[src/rtl/serial_paralelo_verde.sv]
// Serial-to-parallel receiver with comma-based byte alignment.
// Shifts one bit per clk32_f edge (MSB first), hunts for the COMMA byte on a
// sliding window, confirms BC_LOCK consecutive aligned commas, then delivers
// every non-comma byte on data_out/valid_out for one byte period.
//
// Ports:
//   clk32_f   - bit-rate clock, all logic on its rising edge
//   reset     - synchronous, active-high reset
//   data_in   - serial bit stream, MSB of each byte first
//   data_out  - last received non-COMMA byte
//   valid_out - data_out holds a byte received in the current byte period
//   active    - alignment locked and BC_LOCK commas seen
module serial_paralelo_verde #(
  parameter logic [7:0]  COMMA   = 8'hBC,
  parameter int unsigned BC_LOCK = 4
) (
  input  logic       clk32_f,
  input  logic       reset,
  input  logic       data_in,
  output logic [7:0] data_out,
  output logic       valid_out,
  output logic       active
);

  localparam int unsigned BC_W = (BC_LOCK > 1) ? $clog2(BC_LOCK + 1) : 1;
  localparam logic [BC_W-1:0] BC_TARGET = BC_W'(BC_LOCK);
  // With a lock count of one the first comma already completes the lock.
  localparam logic LOCK_ON_FIRST = (BC_LOCK <= 1);

  typedef enum logic [1:0] {
    SEARCH = 2'd0,
    ALIGN  = 2'd1,
    ACTIVE = 2'd2
  } state_t;

  state_t          state_q, state_d;
  logic [7:0]      sr_q;
  logic [2:0]      bit_cnt_q, bit_cnt_d;
  logic [BC_W-1:0] bc_cnt_q, bc_cnt_d;
  logic [7:0]      data_q, data_d;
  logic            valid_q, valid_d;
  logic            active_q;

  logic [7:0]      cur_byte_c;
  logic            is_comma_c;
  logic            byte_done_c;
  logic [BC_W-1:0] bc_inc_c;

  // Current byte includes the bit being sampled on this edge.
  assign cur_byte_c  = {sr_q[6:0], data_in};
  assign is_comma_c  = (cur_byte_c == COMMA);
  assign byte_done_c = (bit_cnt_q == 3'd7);
  assign bc_inc_c    = bc_cnt_q + BC_W'(1);

  // State and datapath registers.
  always_ff @(posedge clk32_f) begin
    if (reset) begin
      state_q   <= SEARCH;
      sr_q      <= 8'h00;
      bit_cnt_q <= 3'd0;
      bc_cnt_q  <= '0;
      data_q    <= 8'h00;
      valid_q   <= 1'b0;
      active_q  <= 1'b0;
    end else begin
      state_q   <= state_d;
      sr_q      <= cur_byte_c;
      bit_cnt_q <= bit_cnt_d;
      bc_cnt_q  <= bc_cnt_d;
      data_q    <= data_d;
      valid_q   <= valid_d;
      active_q  <= (state_q == ACTIVE);
    end
  end

  // Next-state and next-output logic.
  always_comb begin
    state_d   = state_q;
    bit_cnt_d = bit_cnt_q;
    bc_cnt_d  = bc_cnt_q;
    data_d    = data_q;
    valid_d   = valid_q;
    case (state_q)
      SEARCH: begin
        // Sliding window: any bit position may start a byte.
        if (is_comma_c) begin
          bit_cnt_d = 3'd0;
          bc_cnt_d  = BC_W'(1);
          state_d   = LOCK_ON_FIRST ? ACTIVE : ALIGN;
        end
      end
      ALIGN: begin
        bit_cnt_d = bit_cnt_q + 3'd1;
        if (byte_done_c) begin
          if (is_comma_c) begin
            bc_cnt_d = bc_inc_c;
            if (bc_inc_c == BC_TARGET) begin
              state_d = ACTIVE;
            end
          end else begin
            bc_cnt_d = '0;
            state_d  = SEARCH;
          end
        end
      end
      ACTIVE: begin
        // Only byte-aligned windows are looked at; no exit short of reset.
        bit_cnt_d = bit_cnt_q + 3'd1;
        if (byte_done_c) begin
          if (is_comma_c) begin
            valid_d = 1'b0;
          end else begin
            data_d  = cur_byte_c;
            valid_d = 1'b1;
          end
        end
      end
      default: begin
        state_d = SEARCH;
      end
    endcase
  end

  assign data_out  = data_q;
  assign valid_out = valid_q;
  assign active    = active_q;

endmodule
[config.mk]
export PLATFORM = ihp-sg13g2
export DESIGN_NAME = serial_paralelo_verde
export DESIGN_NICKNAME = d
export VERILOG_FILES = /design/src/rtl/serial_paralelo_verde.sv
export SDC_FILE = /design/constraint.sdc
export NUM_CORES = 1
export LEC_CHECK = 0
export ABC_AREA = 1
export ABC_CLOCK_PERIOD_IN_PS = 1100
export BUFFER_PORTS_ARGS = -buffer_cell sg13g2_buf_4
export CORE_MARGIN = 17
export CORE_UTILIZATION = 57
export CTS_CLUSTER_SIZE = 6
export DETAILED_ROUTE_END_ITERATION = 10
export HOLD_SLACK_MARGIN = 0.08
export PLACE_DENSITY = 0.8
export RECOVER_POWER = 25
export SLEW_MARGIN = 20
export SYNTH_ARGS = -nofsm -noshare
export SYNTH_HDL_FRONTEND = slang
export SYNTH_SLANG_ARGS = --single-unit
[constraint.sdc]
create_clock -name clk32_f -period 1.1 [get_ports clk32_f]
set_input_delay 0.22 -clock clk32_f [delete_from_list [all_inputs] [get_ports clk32_f]]
set_output_delay 0.22 -clock clk32_f [all_outputs]
set_load 0.05 [all_outputs]
==> impl_summary.txt, run 1 <==
----------------------------------------------------
[Status]
  Outcome ... complete, no violations

[Routing]
  Drt drc ... 0
  Count of routing violations after the opening detailed-route iteration ... 40
  Detailed-route wire length per cell ... 18.0 um
  Residual antenna-violating net count after detailed routing ... 0
  Final WL ... 3370 um
  Number of iterations in the first detailed-routing pass ... 4
  Vias per inst ... 5.19
  Via count of the routed design ... 970

[Logic synthesis]
  Count of warnings emitted by yosys ... 1
  Most frequent cell after synthesis ... sg13g2_dfrbpq_1
  Leading post-synthesis cells by cell area ... sg13g2_dfrbpq_1, sg13g2_nand2_1, sg13g2_nor2_1, sg13g2_nor2_2, sg13g2_nor3_2
  Share of Yosys cell area claimed by the top area cell type ... 0.543
  Cell area after synthesis ... 2260 um2
  Register area share after synthesis ... 0.543
  Post-synthesis cell type count ... 21
  Post-synth top cells ... sg13g2_dfrbpq_1, sg13g2_nand2_1, sg13g2_nor2_1, sg13g2_nor2_2, sg13g2_nand3_1
  Synth Flop Type ... sg13g2_dfrbpq_1
  Area leader, netlist ... sg13g2_dfrbpq_1
  Gate Count Post-Synth ... 137
  Flip-flop and latch count after synthesis ... 25
  Synthesized area divided by synthesized cell count ... 16.5 um2

[STA]
  Worst hold slack ... 177 ps
  Final worst path period need ... 992 ps
  Final worst clock skew ... 9.04 ps
  Setup-violating endpoint count in the final report ... 0
  Post-route clock period utilization ... 0.902
  Worst-margin pin slew ... 189 ps
  Max-fanout violation count ... 0
  RSZ-0062 raised after global routing ... false
  Pins Over Slew Limit ... 0
  Achievable clock frequency ... 1.01 GHz
  Worst max-slew margin expressed relative to the limit ... 0.925
  Total Negative Setup Slacks ... 0 ps
  Count of final hold-check violations ... 0

[Die]
  I/O Pins ... 13
  Floorplan die area ... 9390 um2
  Number of rows in the core area ... 16
  Die extent in y ... 96.9 um
  Die boundary width ... 96.9 um
  Number of tap cells added at floorplan ... 0
  Starting utilization of the core area ... 0.598
  Core area ... 3770 um2

[Clock tree]
  Worst-Skew Late Latency ... 200 ps
  Clock tree from TritonCTS ... built
  Post_cts resized ... 0
  Buffer type at the clock tree root ... sg13g2_buf_2
  Clock sinks ... 25
  Clock transition at the registers of the reported paths ... 80 ps
  Clock buffer depth ... 2
  Max H-tree Level ... 2
  TritonCTS Buffers ... 5

[Finish]
  Share of final-layout standard cells stronger than drive strength 1 ... 0.262
  Final cell count without fillers ... 187
  # diodes ... 0
  Total of fill cells in the finished design ... 178
  Sequential cell area ... 1220 um2
  Final core area utilization ... 0.720
  Synthesis-to-finish area growth ... 20.5%
  Nets ... 189
  Footprint of the multi-input gates ... 916 um2

[Worst setup path]
  WP buf/inv ... 1
  CP max-delay cell ... sg13g2_dfrbpq_1
  Crit end category ... flop
  Kind of cell adding the most delay to the critical path ... simple AND/OR/NAND/NOR gates
  Kind of start point of the critical path ... flop
  Category of the critical setup timing path ... reg2reg
  Crit-path most repeated cell ... sg13g2_nand2_1
  Signal arrival time at the worst endpoint ... 1070 ps
  Required arrival time at the worst endpoint ... 1180 ps
  Register-to-register path setup slack ... 110 ps
  Crit path cell chain ... inv_2 -> nand2_1 -> nor2b_1 -> nand2_1 -> nand2_1 -> a21oi_1
  Biggest fanout along the worst timing path ... 5
  Maximum cell stage delay along the critical path ... 220 ps

[Place]
  Post-DP HPWL ... 2770 um
  Instance count after placement with tap cells included ... 177
  Port-buffer cells ... 12
  Placer's final routability congestion estimate ... 0.452

[Global routing]
  Initial antenna violation count ... 0
  Global-route track usage on Metal4 ... 0
  Vias in the first global route ... 988
  Metal3 GRT Util ... 0.0847
  GRT busiest layer ... Metal2
  Grt Metal2 use ... 0.153
  Sum of overflow across all layers after global routing ... 0
  All-layer global routing usage ... 0.0571
  Wire length of the first global-routing pass ... 5790 um
  Maximum number of pins on one net before global-route repair ... 9

[Pwr]
  Overall power ... 1.54 mW
  Leakage ... 79.3 nW
  Power per cell area ... 567 nW/um2
  Worst IR Drop VDD ... 0.00710 V

[Hold path]
  Min-delay worst type ... in2reg

[Job]
  Max-capacitance violation count ... 0

----------------------------------------------------
## report_power, final
group	total (mW)	switching, mW	internal (mW)
Clock	0.286	0.186	0.0997
Combinational	0.0310	0.0239	0.00706
Sequential	1.22	0.00313	1.22
Total	1.54	0.214	1.33
## cell type report
| type | count | area share |
|---|---|---|
| clock inverter | 3 | 0.00601 |
| tie | 25 | 0.0668 |
| inverter | 12 | 0.0340 |
| timing repair buffer | 20 | 0.0888 |
| multi-input combinational | 97 | 0.337 |
| clock buffer | 5 | 0.0167 |
| sequential | 25 | 0.451 |
## path summary, 6_finish.rpt
kind,depth (start not counted),end,startpoint
min reg2reg,2,sr_q[1],sr_q[0]
max,6,bit_cnt_q[1],state_q[0]
max reg2reg,6,bit_cnt_q[1],state_q[0]
min,3,sr_q[0],data_in
## state kept, by name (all words and copies together) (netlist names)
name       cells
active         1
bc_cnt_q       3
bit_cnt_q      3
state_q        2
data_out       8
sr_q           7
valid_out      1
## per-layer routing
layer | wire length, um | part of all wire
Metal2 | 1850 | 0.55
Metal3 | 1420 | 0.42
Metal4 | 95 | 0.028
Metal5 | 0 | 0
## layout by cell type, fill, tap and decap left out
cell,n
sg13g2_a21oi_1,7
sg13g2_buf_1,8
sg13g2_buf_2,5
sg13g2_buf_4,11
sg13g2_buf_8,1
sg13g2_dfrbpq_1,25
sg13g2_inv_1,10
sg13g2_inv_2,2
sg13g2_inv_4,2
sg13g2_inv_8,1
sg13g2_nand2_1,19
sg13g2_nand2_2,6
sg13g2_nand3_1,9
sg13g2_nand3b_1,1
sg13g2_nand4_1,1
sg13g2_nor2_1,19
sg13g2_nor2_2,12
sg13g2_nor2b_1,7
sg13g2_nor2b_2,1
sg13g2_nor3_1,2
sg13g2_nor3_2,8
sg13g2_o21ai_1,4
sg13g2_tiehi,25
sg13g2_xnor2_1,1
## cell families (layout without fill, tap and decap cells)
family / count (synthesis) / after routing / synth area share
AO/OA/AOI/OAI: 11 / 11 / 0.0442
other: 1 / 25 / 0.00322
AND/OR/NAND/NOR: 85 / 85 / 0.356
buffers and inverters: 14 / 40 / 0.0475
XOR/XNOR: 1 / 1 / 0.00644
flip-flops: 25 / 25 / 0.543
## stage by stage
step                      setup WS, ps  area (um2)
after global routing              10.1        2720
after CTS                          114        2710
final                              108        2720
after global placement             110        2650
after detailed placement          75.4        2650
after floorplan                    234        2430
## worst reg2reg max path: stages, from the launching register on
cell and delay (ps):
sg13g2_dfrbpq_1 220, sg13g2_inv_2 50, sg13g2_nand2_1 100, sg13g2_nor2b_1 220
sg13g2_nand2_1 160, sg13g2_nand2_1 60, sg13g2_a21oi_1 70
## timing repair
item | CTS | global route
setup buffers | 0 | 2
hold endpoints to repair | 0 | 0
hold buffers | 0 | 0
endpoints found under the setup margin | 0 | 1
Power figures use the tool's default switching activity.
==> inputs of run 2 (changes only) <==
--- a/config.mk
+++ b/config.mk
@@ -9,11 +9,11 @@
 export ABC_CLOCK_PERIOD_IN_PS = 1100
 export BUFFER_PORTS_ARGS = -buffer_cell sg13g2_buf_4
 export CORE_MARGIN = 17
-export CORE_UTILIZATION = 57
+export CORE_UTILIZATION = 47
 export CTS_CLUSTER_SIZE = 6
 export DETAILED_ROUTE_END_ITERATION = 10
 export HOLD_SLACK_MARGIN = 0.08
-export PLACE_DENSITY = 0.8
+export PLACE_DENSITY = 0.68
 export RECOVER_POWER = 25
 export SLEW_MARGIN = 20
 export SYNTH_ARGS = -nofsm -noshare
==> impl_summary.txt, run 2 (synthesis gave the netlist of run 1 again) <==
----------------------------------------------------
[Pwr]
  Power per cell area ... 564 nW/um2 (-0.48%)
  Worst IR Drop VDD ... 0.00343 V (-52%)
  Overall power ... 1.55 mW (+0.51%)
  Leakage ... 113 nW (+43%)

[Routing]
  Drt drc ... 0 (unchanged)
  Metal4 wire length ... 56 um (-41%)
  Vias per inst ... 5.09 (-2.0%)
  Detailed-routing wirelength on Metal2 ... 1830 um (-0.97%)
  Detailed-route wire length per cell ... 17.8 um (-1.2%)
  Length of routed Metal3 wiring ... 1460 um (+2.2%)
  Residual antenna-violating net count after detailed routing ... 0 (unchanged)
  Via count of the routed design ... 956 (-1.4%)
  Number of iterations in the first detailed-routing pass ... 4 (unchanged)
  Final WL ... 3350 um (-0.68%)
  Count of routing violations after the opening detailed-route iteration ... 29 (-28%)

[Worst setup path]
  Required arrival time at the worst endpoint ... 1180 ps (about the same)
  Crit end category ... flop
  Category of the critical setup timing path ... reg2reg
  Maximum cell stage delay along the critical path ... 220 ps (about the same)
  FF-to-FF path depth ... 6 (unchanged)
  Signal arrival time at the worst endpoint ... 1080 ps (about the same)
  Register-to-register path setup slack ... 100 ps (about the same)
  Kind of start point of the critical path ... flop
  Crit path cell chain ... nand2_1 -> nor2_2 -> nand3_1 -> nand2_1 -> nand2_1 -> a21oi_1
  Biggest fanout along the worst timing path ... 5 (unchanged)
  Worst R2R End ... bit_cnt_q[1]
  Crit-path most repeated cell ... sg13g2_nand2_1
  CP max-delay cell ... sg13g2_dfrbpq_1
  Launching point of the worst reg2reg path ... sr_q[3]

[STA]
  Count of final hold-check violations ... 0 (unchanged)
  Worst hold slack ... 165 ps (-12.6 ps)
  Post-route clock period utilization ... 0.909 (+0.00711)
  Setup-violating endpoint count in the final report ... 0 (unchanged)
  RSZ-0062 raised after global routing ... true
  Worst-margin pin slew ... 198 ps (+8.50 ps)
  Minimum setup slack in the final design ... 99.7 ps (-7.82 ps)
  Max-fanout violation count ... 0 (unchanged)
  Worst max-slew margin expressed relative to the limit ... 0.921 (-0.00339)
  Final worst clock skew ... 10.7 ps (+1.68 ps)
  Achievable clock frequency ... 1.00 GHz (-0.78%)
  Final worst path period need ... 1000 ps (+7.82 ps)
  Pins Over Slew Limit ... 0 (unchanged)

[Die]
  Number of tap cells added at floorplan ... 0 (unchanged)
  Core area ... 4410 um2 (+17%)
  Number of rows in the core area ... 17 (+1)
  Starting utilization of the core area ... 0.511 (-0.0863)
  Die boundary width ... 103 um (+6.6%)
  I/O Pins ... 13 (unchanged)
  Floorplan die area ... 10700 um2 (+14%)
  Die extent in y ... 103 um (+6.6%)

[Finish]
  Sequential cell area ... 1220 um2 (unchanged)
  Final standard cell area without fillers ... 2750 um2 (+1.0%)
  # diodes ... 0 (unchanged)
  Synthesis-to-finish area growth ... 21.7%
  Flip-flop count of the largest register, all copies and words added ... 8 (unchanged)
  Share of final-layout standard cells stronger than drive strength 1 ... 0.282 (+0.0199)
  Footprint of the multi-input gates ... 920 um2 (+0.40%)
  Nets ... 190 (+0.53%)
  Top library cells by usage in the layout, fill and taps aside ... sg13g2_dfrbpq_1, sg13g2_tiehi, sg13g2_nor2_1
  Total of fill cells in the finished design ... 250 (+40%)
  Final cell count without fillers ... 188 (+0.53%)

[Clock tree]
  Clock sinks ... 25 (unchanged)
  Max H-tree Level ... 2 (unchanged)
  Clock buffer depth ... 2 (unchanged)
  Worst-Skew Late Latency ... 200 ps (about the same)
  TritonCTS Buffers ... 5 (unchanged)
  Clock transition at the registers of the reported paths ... 70 ps (about the same)
  Clock tree from TritonCTS ... built
  Buffer type at the clock tree root ... sg13g2_buf_2

[Hold path]
  Worst Min Path Start ... data_in
  Hold path cells ... 3 (unchanged)
  Hold worst-path end ... sr_q[0]
  Min-delay worst type ... in2reg

[Global routing]
  Initial antenna violation count ... 0 (unchanged)
  Sum of overflow across all layers after global routing ... 0 (unchanged)
  Vias in the first global route ... 960 (-2.8%)
  Maximum number of pins on one net before global-route repair ... 9 (unchanged)
  All-layer global routing usage ... 0.0479 (-0.00924)
  Wire length of the first global-routing pass ... 5640 um (-2.5%)

[Place]
  Instance count after placement with tap cells included ... 178 (+0.56%)
  Placed inst area ... 2660 um2 (+0.34%)
  Port-buffer cells ... 12 (unchanged)
  DP Worst Slack ... 62.4 ps (-13.0 ps)
  Placer's final routability congestion estimate ... 0.456 (+0.86%)
  Post-DP HPWL ... 2540 um (-8.4%)

[Job]
  Max-capacitance violation count ... 0 (unchanged)

[Status]
  Outcome ... complete, no violations

----------------------------------------------------
[run 2: critical path, delay by kind of cell (launching register included)]
| family | cells | cell delay, ps |
|---|---|---|
| AO/OA/AOI/OAI | 1 | 60 |
| flip-flops | 1 | 220 |
| AND/OR/NAND/NOR | 5 | 590 |
[run 2: worst max path at each step]
stage / slack [ps] / cells after the start / to / start
6_report: 100 / 6 / bit_cnt_q[1] / sr_q[3]
5_1_grt: -6 / 6 / bit_cnt_q[1] / sr_q[3]
4_1_cts: 80 / 5 / bc_cnt_q[2] / state_q[1]
3_5_place_dp: 60 / 8 / bc_cnt_q[2] / data_in
3_3_place_gp: 90 / 9 / data_out[3] / data_in
2_1_floorplan: 230 / 7 / bc_cnt_q[0] / data_in
[run 2: area by class of cell]
type,instances,share of cell area
inverter,12,0.0337
clock inverter,3,0.00595
multi-input combinational,97,0.335
clock buffer,5,0.0165
tie,25,0.0661
sequential,25,0.446
timing repair buffer,21,0.0965
[run 2: metrics by stage]
step	TNS (ps)	util
after global placement	0	0.603
after global routing	-5.99	0.622
after detailed placement	0	0.603
after floorplan	0	-
final	0	0.622
after CTS	0	0.617
[run 2: routing by layer]
layer	part of all wire	track usage	vias up
Metal1	-	-	530
Metal4	0.017	0	0
Metal2	0.55	0.125	411
Metal5	0	0	-
Metal3	0.43	0.0730	15
[run 2: timing repair]
item / CTS / global route
hold buffers: 0 / 0
setup buffers: 0 / 2
endpoints found under the setup margin: 0 / 6
resized for setup: 0 / 1
[run 2: power by group]
part,internal [mW],switching [mW],total [mW]
logic,0.00864,0.0236,0.0323
registers,1.22,0.00297,1.22
clock network,0.0999,0.194,0.294
total,1.33,0.221,1.55
==> inputs of run 3 (changes only) <==
--- a/config.mk
+++ b/config.mk
@@ -13,7 +13,7 @@
 export CTS_CLUSTER_SIZE = 6
 export DETAILED_ROUTE_END_ITERATION = 10
 export HOLD_SLACK_MARGIN = 0.08
-export PLACE_DENSITY = 0.68
+export PLACE_DENSITY = 0.78
 export RECOVER_POWER = 25
 export SLEW_MARGIN = 20
 export SYNTH_ARGS = -nofsm -noshare
==> constraint.sdc (replaced) <==
create_clock -name clk32_f -period 1.1 [get_ports clk32_f]
set_input_delay 0.22 -clock clk32_f [delete_from_list [all_inputs] [get_ports clk32_f]]
set_output_delay 0.22 -clock clk32_f [all_outputs]
set_load 0.01 [all_outputs]
==> impl_summary.txt, run 3 (synthesis gave the netlist of run 1 again) <==
----------------------------------------------------
[STA]
  Final worst clock skew ... 4.35 ps (-6.38 ps)
  Worst max-slew margin expressed relative to the limit ... 0.919 (-0.00240)
  Final worst path period need ... 987 ps (-13.7 ps)
  Total Negative Setup Slacks ... 0 ps (unchanged)
  Max-fanout violation count ... 0 (unchanged)
  Pins Over Slew Limit ... 0 (unchanged)
  Achievable clock frequency ... 1.01 GHz (+1.4%)
  Setup-violating endpoint count in the final report ... 0 (unchanged)
  Count of final hold-check violations ... 0 (unchanged)
  Worst-margin pin slew ... 204 ps (+6.01 ps)
  Post-route clock period utilization ... 0.897 (-0.0124)
  RSZ-0062 raised after global routing ... false

[Die]
  Die boundary width ... 103 um (unchanged)
  Starting utilization of the core area ... 0.511 (unchanged)
  Number of tap cells added at floorplan ... 0 (unchanged)
  Core area ... 4410 um2 (unchanged)
  Floorplan die area ... 10700 um2 (unchanged)
  Die extent in y ... 103 um (unchanged)
  I/O Pins ... 13 (unchanged)
  Number of rows in the core area ... 17 (unchanged)

[Worst setup path]
  Signal arrival time at the worst endpoint ... 1060 ps (-20 ps)
  Register-to-register path setup slack ... 110 ps (about the same)
  FF-to-FF path depth ... 7 (+1)
  Worst R2R End ... state_q[1]
  Crit end category ... flop
  Crit-path most repeated cell ... sg13g2_nand2_2
  Category of the critical setup timing path ... reg2reg
  Launching point of the worst reg2reg path ... sr_q[2]
  Crit path cell chain ... nand2_2 -> nor2_2 -> nand3_1 -> buf_1 -> nand2_2 -> nand2_1 -> a21oi_1
  Biggest fanout along the worst timing path ... 5 (unchanged)
  Maximum cell stage delay along the critical path ... 230 ps (about the same)
  Kind of start point of the critical path ... flop
  Required arrival time at the worst endpoint ... 1170 ps (about the same)
  CP max-delay cell ... sg13g2_dfrbpq_1

[Routing]
  Drt drc ... 0 (unchanged)
  Vias per inst ... 5.18 (+1.9%)
  Via count of the routed design ... 959 (+0.31%)
  Detailed-route wire length per cell ... 18.4 um (+3.6%)
  Metal4 wire length ... 132 um (+140%)
  Final WL ... 3410 um (+1.9%)
  Detailed-routing wirelength on Metal2 ... 1840 um (+0.33%)
  Length of routed Metal3 wiring ... 1440 um (-1.2%)
  Count of routing violations after the opening detailed-route iteration ... 43 (+48%)
  Residual antenna-violating net count after detailed routing ... 0 (unchanged)
  Number of iterations in the first detailed-routing pass ... 4 (unchanged)

[Pwr]
  Overall power ... 1.55 mW (-0.22%)
  Power per cell area ... 571 nW/um2 (+1.1%)
  Leakage ... 117 nW (+3.6%)
  Worst IR Drop VDD ... 0.00424 V (+24%)

[Global routing]
  Vias in the first global route ... 984 (+2.5%)
  All-layer global routing usage ... 0.0498 (+0.00196)
  Sum of overflow across all layers after global routing ... 0 (unchanged)
  Wire length of the first global-routing pass ... 5770 um (+2.2%)
  Initial antenna violation count ... 0 (unchanged)
  Maximum number of pins on one net before global-route repair ... 9 (unchanged)

[Clock tree]
  Max H-tree Level ... 2 (unchanged)
  Clock sinks ... 25 (unchanged)
  Clock tree from TritonCTS ... built
  Worst-Skew Late Latency ... 200 ps (about the same)
  Buffer type at the clock tree root ... sg13g2_buf_2
  TritonCTS Buffers ... 5 (unchanged)
  Clock buffer depth ... 2 (unchanged)
  Clock transition at the registers of the reported paths ... 70 ps (about the same)
  Post-CTS Repair Setup Buffers ... 0 (unchanged)

[Place]
  Post-DP HPWL ... 2680 um (+5.6%)
  Port-buffer cells ... 12 (unchanged)
  Placer's final routability congestion estimate ... 0.456 (-0.15%)

[Finish]
  Total of fill cells in the finished design ... 237 (-5.2%)
  Commonest non-fill, non-tap cell in the layout ... sg13g2_tiehi
  Share of final-layout standard cells stronger than drive strength 1 ... 0.276 (-0.00624)
  Top library cells by usage in the layout, fill and taps aside ... sg13g2_tiehi, sg13g2_dfrbpq_1, sg13g2_nand2_1
  Synthesis-to-finish area growth ... 20.1%
  # diodes ... 0 (unchanged)
  Nets ... 187 (-1.6%)
  Flip-flop count of the largest register, all copies and words added ... 8 (unchanged)

[Status]
  Outcome ... complete, no violations

[Hold path]
  Min-delay worst type ... in2reg
  Hold path cells ... 3 (unchanged)
  Hold worst-path end ... sr_q[0]
  Worst Min Path Start ... data_in

[Job]
  Max-capacitance violation count ... 0 (unchanged)

----------------------------------------------------
-- run 3: cell count changes in the layout (fill, tap and decap cells not counted) --
cell             delta
sg13g2_nand2_1      +1
sg13g2_nor2_2       +1
sg13g2_nand2_2      -1
sg13g2_buf_2        -1
sg13g2_dfrbpq_2     +1
sg13g2_buf_4        -2
sg13g2_dfrbpq_1     -1
sg13g2_nor2_1       -1
-- run 3: stage by stage --
| step | util | cell area (um2) | std cells | worst slack, ps | hold slack, ps |
|---|---|---|---|---|---|
| floorplan | - | 2430 | 161 | 234 | 267 |
| global placement | 0.601 | 2650 | 177 | 117 | 281 |
| detailed placement | 0.601 | 2650 | 177 | 67.6 | 280 |
| CTS | 0.615 | 2710 | 185 | 99.1 | 147 |
| global route | 0.614 | 2710 | 185 | 25.0 | 156 |
| finish | 0.614 | 2710 | 185 | 113 | 175 |
-- run 3: routing by layer --
metal	GRT usage	vias up	share of wire
Metal1	-	524	-
Metal2	0.129	403	0.54
Metal3	0.0771	32	0.42
Metal4	0	0	0.039
Metal5	0	-	0
-- run 3: area by class of cell --
cell class,count,area (um2),area share
Clock inverter,3,16.3,0.00603
Tie cell,25,181,0.0670
Multi-Input combinational cell,97,920,0.340
Sequential cell,25,1230,0.453
Clock buffer,5,45.4,0.0167
Timing Repair Buffer,18,227,0.0837
Inverter,12,92.5,0.0342
-- run 3: how the worst max path moves through the flow --
stage	slack, ps	end	startpoint
floorplan	230	bc_cnt_q[0]	data_in
global placement	120	data_out[2]	data_in
detailed placement	70	state_q[1]	data_in
CTS	100	state_q[1]	state_q[1]
global route	30	state_q[1]	sr_q[0]
finish	110	state_q[1]	sr_q[2]
-- run 3: critical path, delay by kind of cell (launching register included) --
family	cells	cell delay, ps
AOI/OAI and AO/OA	1	90
buffers and inverters	1	140
DFF	1	230
and+or+nand+nor	5	390
-- run 3: what timing repair did --
item | CTS | global route
endpoints found under the setup margin | 0 | 1
resized for setup | 0 | 2
hold buffers | 0 | 0
endpoints found under the hold margin | 0 | 0
-- run 3: power by group --
part | switching [mW] | internal (mW) | total, mW
registers | 0.00320 | 1.22 | 1.22
logic | 0.0238 | 0.00706 | 0.0309
clock network | 0.191 | 0.0997 | 0.291
